==> config.mk <==
export PLATFORM = asap7
export DESIGN_NAME = scan_test_ctrl
export DESIGN_NICKNAME = d
export VERILOG_FILES = /design/src/rtl/scan_ctrl_pkg.sv /design/src/rtl/scan_shreg.sv /design/src/rtl/scan_test_ctrl.sv
export SDC_FILE = /design/constraint.sdc
export NUM_CORES = 1
export LEC_CHECK = 0
export BUFFER_PORTS_ARGS = -buffer_cell BUFx4_ASAP7_75t_R
export CORE_MARGIN = 1
export CORE_UTILIZATION = 50
export CORNER = WC
export DETAILED_ROUTE_END_ITERATION = 10
export GPL_ROUTABILITY_DRIVEN = 0
export PLACE_DENSITY_LB_ADDON = 0.3
export REMOVE_ABC_BUFFERS = 1
export SYNTH_ARGS = -nofsm -noshare
export SYNTH_HDL_FRONTEND = slang
export SYNTH_SLANG_ARGS = --single-unit
==> constraint.sdc <==
# times in ps, capacitances in fF
create_clock -name clk -period 560 [get_ports clk]
set_clock_uncertainty 20 [all_clocks]
set_input_delay 56 -clock clk [delete_from_list [all_inputs] [get_ports clk]]
set_output_delay 56 -clock clk [all_outputs]
set_load 3 [all_outputs]
==> src/rtl/scan_ctrl_pkg.sv <==
// scan_ctrl_pkg: state encoding and counter sizing shared by the scan test controller.
package scan_ctrl_pkg;
  typedef enum logic [2:0] {
    IDLE      = 3'd0,
    SHIFT_IN  = 3'd1,
    CAPTURE   = 3'd2,
    SHIFT_OUT = 3'd3,
    DONE      = 3'd4
  } state_t;
  function automatic int cnt_width(input int chain_len, input int capture_cycles);
    return $clog2((chain_len > capture_cycles ? chain_len : capture_cycles) + 1);
  endfunction
endpackage

==> src/rtl/scan_shreg.sv <==
// scan_shreg: shift register with parallel load, serial in at LSB and serial out from MSB.
module scan_shreg #(
  parameter int W = 4
) (
  input  logic         clk,
  input  logic         reset,
  input  logic         load,
  input  logic         shift,
  input  logic [W-1:0] d,
  input  logic         sin,
  output logic [W-1:0] q,
  output logic         sout
);
  logic [W:0] cat;
  assign cat  = {q, sin};
  assign sout = q[W-1];
  always_ff @(posedge clk or negedge reset)
    if (!reset) q <= '0;
    else if (load) q <= d;
    else if (shift) q <= cat[W-1:0];
endmodule

==> src/rtl/scan_test_ctrl.sv <==
// scan_test_ctrl: scan test initiator running shift-in, capture, shift-out and masked compare.
module scan_test_ctrl
  import scan_ctrl_pkg::*;
#(
  parameter int   CHAIN_LEN      = 4,
  parameter int   CAPTURE_CYCLES = 1,
  parameter logic FILL_BIT       = 1'b0
) (
  input  logic                 clk,
  input  logic                 reset,
  input  logic                 start,
  input  logic [CHAIN_LEN-1:0] pattern,
  input  logic [CHAIN_LEN-1:0] expected,
  input  logic [CHAIN_LEN-1:0] mask,
  output logic                 SE,
  output logic                 scan_in,
  input  logic                 scan_out,
  output logic                 busy,
  output logic                 done,
  output logic                 pass,
  output logic [CHAIN_LEN-1:0] response
);
  localparam int CW = cnt_width(CHAIN_LEN, CAPTURE_CYCLES);
  state_t               state;
  logic [CW-1:0]        cnt;
  logic [CHAIN_LEN-1:0] exp_l, mask_l, pat_unused;
  logic                 pass_en, accept, pat_msb, rsp_unused, last_sh, last_cap;
  assign accept   = state == IDLE && start;
  assign last_sh  = cnt == CW'(CHAIN_LEN - 1);
  assign last_cap = cnt == CW'(CAPTURE_CYCLES - 1);
  scan_shreg #(.W(CHAIN_LEN)) u_pat (
    .clk(clk), .reset(reset), .load(accept), .shift(state == SHIFT_IN),
    .d(pattern), .sin(1'b0), .q(pat_unused), .sout(pat_msb)
  );
  // Response register is cleared on accept and holds its captured value until the next test.
  scan_shreg #(.W(CHAIN_LEN)) u_rsp (
    .clk(clk), .reset(reset), .load(accept), .shift(state == SHIFT_OUT),
    .d({CHAIN_LEN{1'b0}}), .sin(scan_out), .q(response), .sout(rsp_unused)
  );
  assign SE      = state == SHIFT_IN || state == SHIFT_OUT;
  assign scan_in = state == SHIFT_IN ? pat_msb : state == SHIFT_OUT ? FILL_BIT : 1'b0;
  assign busy    = state != IDLE;
  assign done    = state == DONE;
  assign pass    = pass_en && ((response ^ exp_l) & mask_l) == '0;
  always_ff @(posedge clk or negedge reset)
    if (!reset) begin
      state   <= IDLE;
      cnt     <= '0;
      exp_l   <= '0;
      mask_l  <= '0;
      pass_en <= 1'b0;
    end else
      case (state)
        IDLE: if (start) begin
          state   <= SHIFT_IN;
          cnt     <= '0;
          exp_l   <= expected;
          mask_l  <= mask;
          pass_en <= 1'b0;
        end
        SHIFT_IN: begin
          cnt <= last_sh ? '0 : cnt + CW'(1);
          if (last_sh) state <= CAPTURE;
        end
        CAPTURE: begin
          cnt <= last_cap ? '0 : cnt + CW'(1);
          if (last_cap) state <= SHIFT_OUT;
        end
        SHIFT_OUT: begin
          cnt <= last_sh ? '0 : cnt + CW'(1);
          if (last_sh) begin
            state   <= DONE;
            pass_en <= 1'b1;
          end
        end
        default: state <= IDLE;
      endcase
endmodule

==> flow_summary.toml, run 1 <==
[routing]
vias = 1185
drt-initial-drc-count = 8
routedWlPerCell_microns = 1.36
via_per_inst = 5.56
ant_nets = 0
drtPass1Iterations = 3
drc = 0
totalWireLength_microns = 290

[global_route]
grt_max_degree = 24
grtUsagem3_pct = 11.7
grt-ovfl-total = 0
grt_pass1_vias = 1131
grt_usage_pct = 6.05
m4_usage_pct = 1.70
grt_use_m2_pct = 13.5
gr-max-usage-layer = "M2"
grt_pass1_wl_microns = 504

[worst_setup_path]
crit_buf_inv = 1
cp-end-kind = "primary output"
crit_chain = "XNOR2x2 -> OA222x2 -> OA211x2 -> BUFx4"
startpoint_type = "flop"
required_ps = 484
crit_fanout = 3
slowest_stage = "DFFASRHQNx1"
critPathMaxStageDelay_ps = 114
critPathTopFamily = "flip-flops"
crit_type = "reg2out"
critPathArrivalTime_ps = 394

[timing]
maxSlewViolCount = 0
fin_tns_setup_ps = 0
setup_violations = 0
hold_viol = 0
final.period_utilization_pct = 84.0
worst_slack_ps = 89.8
tightest_slew_ps = 151
relSlewSlack_pct = 52.9
rsz0062_at_grt = "no"
max_freq_ghz = 2.13
period_minus_slack_ps = 470

[place]
dpl_cell_area_sq_um = 21.5
dp.cells = 198
io_buffers = 24
hpwl_microns = 219
dp_slack_ps = 178

[pwr]
p_sw_share_pct = 35.7
ir_worst_vdd_mv = 2.85
power.density_nw_per_um2 = 9450
p_leak_nw = 212
clkPwrFrac_pct = 10.0
p_comb_share_pct = 51.2
sequentialPowerShare_pct = 38.9
p_int_mw = 0.138
p_switching_mw = 0.0767

[cells_and_area]
final_area_sq_um = 22.8
final_common_cell = "BUFx4"
fin_nets = 186
syn_to_final_growth_pct = 24.0
fin_util_pct = 64.0
layout-drive-gt1-share_pct = 37.9
layout_common_cells = "BUFx4 (24), DFFASRHQNx1 (23), TIEHIx1 (23)"
insertedDiodeCount = 0
finalNonFillerCells = 213

[clocking]
cts_setup_buffers = 0
clkSinkCount = 23
holdBufCountCts = 11
cts_inserted_buffers = 3
cts_buffer_depth = 2
clkSlewWorstSetupHoldPaths_ps = 60
cts-resized-gates = 0
clock_latency_ps = 72
htree_levels = 1
cts-root-buf = "BUFx2"
cts_tree = "done"

[floorplan]
num_rows = 22
die_area_sq_um = 65.0
die_w_microns = 8.06
core_sq_um = 35.6
start_util_pct = 51.6
die_height_microns = 8.06
io_pins = 25

[synthesis]
synthDistinctLibCells = 24
ys_warn_count = 1
ys_seq_area_share_pct = 47.5
syn-mean-instance-area_sq_um = 0.154
synth_seq_cells = 23
mappedNetlistArea_sq_um = 18.4
synth_cells = 119

[run]
cap_viol_max_count = 0

[run_status]
outcome = "completed"

[worst_hold_path]
hold_path.class = "in2reg"
-- worst paths after layout --
check	depth (start not counted)	from	to	slack, ps
max reg2reg	4	state[0]	pass_en	175
max	4	u_rsp.q[0]	pass	90
min in group asynchronous	3	reset	u_pat.q[1]	31
min	2	pattern[1]	u_pat.q[1]	7
max in group asynchronous	3	reset	mask_l[2]	449
min reg2reg	1	cnt[2]	cnt[2]	81
-- power by group through the flow --
stage	clock, mW	combinational, mW	sequential (mW)
finish	0.0215	0.110	0.0836
detailed placement	0	0.109	0.0847
floorplan	0	0.0884	0.0817
global route	0.0229	0.116	0.0852
global placement	0	0.108	0.0840
CTS	0.0221	0.111	0.0836
-- layout make-up --
| cell class | count | area (sq um) |
|---|---|---|
| flip-flops and latches | 23 | 8.72 |
| well taps | 44 | 1.28 |
| repair buffers | 35 | 3.25 |
| multi-input cells | 69 | 7.44 |
| inverters | 15 | 0.656 |
| tie cells | 23 | 1.01 |
| fillers | 195 | 12.8 |
| clock buffers | 4 | 0.423 |
-- cells in the mapped netlist, drive strengths merged --
cell        n  area (sq um)
OA211       6         0.700
OAI22       2         0.292
OA222       1         0.175
AO21       13          1.14
AND2        4         0.408
AND3        7         0.846
NAND2       6         0.525
OA21        3         0.306
TIEHI       1        0.0437
XNOR2       5         0.802
INV        15         0.656
AO221       3         0.481
BUF        11          1.52
DFFASRHQN  23          8.72
OR4         3         0.306
NOR2       12          1.05
OAI21       2         0.233
OR2         1        0.0875
OR3         1        0.0875
-- worst register-to-register path, stage by stage (launching register included) --
cell,delay (ps)
DFFASRHQNx1,128
INVx1,52
AND3x1,88
AND3x4,54
AO21x1,24
-- routing by layer --
metal  up-vias  routed length [microns]
M7           -                        0
M4          19                       23
M6           0                        0
M5           0                       17
M2         629                      112
M3          70                      138
M1         467                        -
-- per-stage QoR --
step | power [mW] | hold slack, ps
6_report | 0.215 | 7.16
3_3_place_gp | 0.193 | 58.1
5_1_grt | 0.224 | 1.79
3_5_place_dp | 0.194 | 58.3
2_1_floorplan | 0.170 | 7.75
4_1_cts | 0.217 | 4.48
-- logic make-up after synthesis --
kind of cell | after synthesis | share of synthesized area, %
xor gates and xnor gates | 5 | 4.37
AOI/OAI and AO/OA | 30 | 18.1
other | 1 | 0.238
DFF | 23 | 47.5
and+or+nand+nor | 34 | 18.0
buffers and inverters | 26 | 11.8
-- sequential cells by signal, indices dropped and copies added (netlist names) --
signal   count
mask_l       4
exp_l        4
cnt          3
u_rsp.q      4
state        3
u_pat.q      4
pass_en      1
No activity file was read; power rests on OpenSTA's default activity.
==> run 2, diff against run 1 <==
==> constraint.sdc (replaced) <==
# times in ps, capacitances in fF
create_clock -name clk -period 460 [get_ports clk]
set_clock_uncertainty 20 [all_clocks]
set_input_delay 46 -clock clk [delete_from_list [all_inputs] [get_ports clk]]
set_output_delay 46 -clock clk [all_outputs]
set_load 3 [all_outputs]
==> run 2 against run 1 <==
Against the previous run: flip-flop and latch count did not move; critical path type unchanged; register-to-register slack got worse by 100 ps; utilization rose by 2.7 points; global-route usage rose by 0.20 points; critical path depth did not move; clock power rose by 21%; sequential share of layout area fell by 1.6 points; via count rose by 5.6%.
==> flow_summary.toml, run 2 (same netlist as run 1, synthesis figures left out) <==
[run_status]
outcome = "completed"

[timing]
hold_viol = 0
worst_slack_ps = 21.3
maxSlewViolCount = 0
max_freq_ghz = 2.28
tightest_slew_ps = 156
period_minus_slack_ps = 439
final.period_utilization_pct = 95.4
relSlewSlack_pct = 51.3
fin_tns_setup_ps = 0
rsz0062_at_grt = "no"
setup_violations = 0
whs_ps = 8.92

[cells_and_area]
layout_common_cells = "BUFx2 (26), DFFASRHQNx1 (23), TIEHIx1 (23), BUFx4 (23), INVx1 (15)"
fin_nets = 199
finalNonFillerCells = 226
syn_to_final_growth_pct = 29.3
fin_util_pct = 66.7
final_area_sq_um = 23.8
insertedDiodeCount = 0
final_common_cell = "BUFx2"
layout-drive-gt1-share_pct = 42.3

[place]
hpwl_microns = 227
dp_slack_ps = 78.2
dp.cells = 198
dpl_cell_area_sq_um = 21.5
io_buffers = 24

[pwr]
p_sw_share_pct = 35.6
p_leak_nw = 228
total_power_mw = 0.272
p_switching_mw = 0.0967
clkPwrFrac_pct = 9.6
sequentialPowerShare_pct = 36.1
p_int_mw = 0.175
p_comb_share_pct = 54.3
ir_worst_vdd_mv = 3.21
power.density_nw_per_um2 = 11400

[worst_setup_path]
r2r_slack_ps = 75
crit_buf_inv = 1
required_ps = 394
cp-end-kind = "primary output"
critPathTopFamily = "flip-flops"
r2r_end = "pass_en"
r2r-start = "state[1]"
slowest_stage = "DFFASRHQNx1"
critPathMaxStageDelay_ps = 109
critPathArrivalTime_ps = 373
crit_type = "reg2out"
crit_chain = "XNOR2x2 -> OA222x2 -> OA211x2 -> BUFx4f"
reg2reg_depth = 4
startpoint_type = "flop"
crit_fanout = 3

[clocking]
cts_tree = "done"
clock_latency_ps = 72
clkSinkCount = 23
clkSlewWorstSetupHoldPaths_ps = 57
htree_levels = 1
cts_buffer_depth = 2
cts-root-buf = "BUFx2"
cts_inserted_buffers = 3

[floorplan]
num_rows = 22
die_w_microns = 8.06
die_area_sq_um = 65.0
io_pins = 25
start_util_pct = 51.6
core_sq_um = 35.6
die_height_microns = 8.06

[routing]
drc = 0
drt-initial-drc-count = 76
m3_wirelength_microns = 154
m2Wirelength_microns = 121
routedWlPerCell_microns = 1.37
via_per_inst = 5.54
ant_nets = 0
wl_m4_microns = 18
drtPass1Iterations = 2
vias = 1251
totalWireLength_microns = 310

[worst_hold_path]
whs_endpoint = "cnt[0]"
hold_path.class = "in2reg"
hold_depth = 3
min_from = "start"

[global_route]
grt_max_degree = 24
grt_usage_pct = 6.25
grt-ovfl-total = 0
grt_pass1_wl_microns = 526
grt_pass1_vias = 1199

[run]
cap_viol_max_count = 0
==> run 2: power by group through the flow <==
stage / clock [mW] / sequential, mW / combinational (mW)
3_3_place_gp: 0 / 0.102 / 0.133
6_report: 0.0261 / 0.0981 / 0.147
5_1_grt: 0.0278 / 0.0997 / 0.154
2_1_floorplan: 0 / 0.0995 / 0.108
3_5_place_dp: 0 / 0.103 / 0.134
4_1_cts: 0.0266 / 0.0999 / 0.140
==> run 2: how the worst max path moves through the flow <==
stage	from	end	slack [ps]	depth (start not counted)
floorplan	state[0]	pass_en	98	4
global placement	state[0]	pass_en	88	4
detailed placement	state[0]	pass_en	78	4
CTS	u_rsp.q[0]	pass	1	4
global route	u_rsp.q[1]	pass	7	4
finish	u_rsp.q[1]	pass	21	4
==> run 2: layout make-up <==
type | instances | area, sq um
Clock buffer | 4 | 0.423
Fill cell | 188 | 11.9
Inverter | 15 | 0.656
Multi-Input combinational cell | 69 | 7.44
Sequential cell | 23 | 8.72
Tap cell | 44 | 1.28
Tie cell | 23 | 1.01
Timing Repair Buffer | 48 | 4.23
==> run 2: timing repair <==
item	CTS	global route
hold buffers	13	1
pin swaps	0	1
cloned	0	0
setup buffers	2	8
hold endpoints to repair	34	1
setup endpoints to repair	2	2
gates resized for setup	0	1
==> run 2: worst register-to-register path: stages, from the launching register on <==
cell         delay, ps
DFFASRHQNx1        138
INVx1               44
AND3x1              83
AND3x4              54
AO21x1              24
==> run 2: metal layers <==
metal  up-vias  global-route usage, %  part of all wire [%]
M6           0                      0                     0
M2         677                   14.0                    39
M3          62                   12.0                    50
M1         493                      -                     -
M7           -                      0                     0
M4          19                   1.83                   5.8
M5           0                   2.97                   4.8
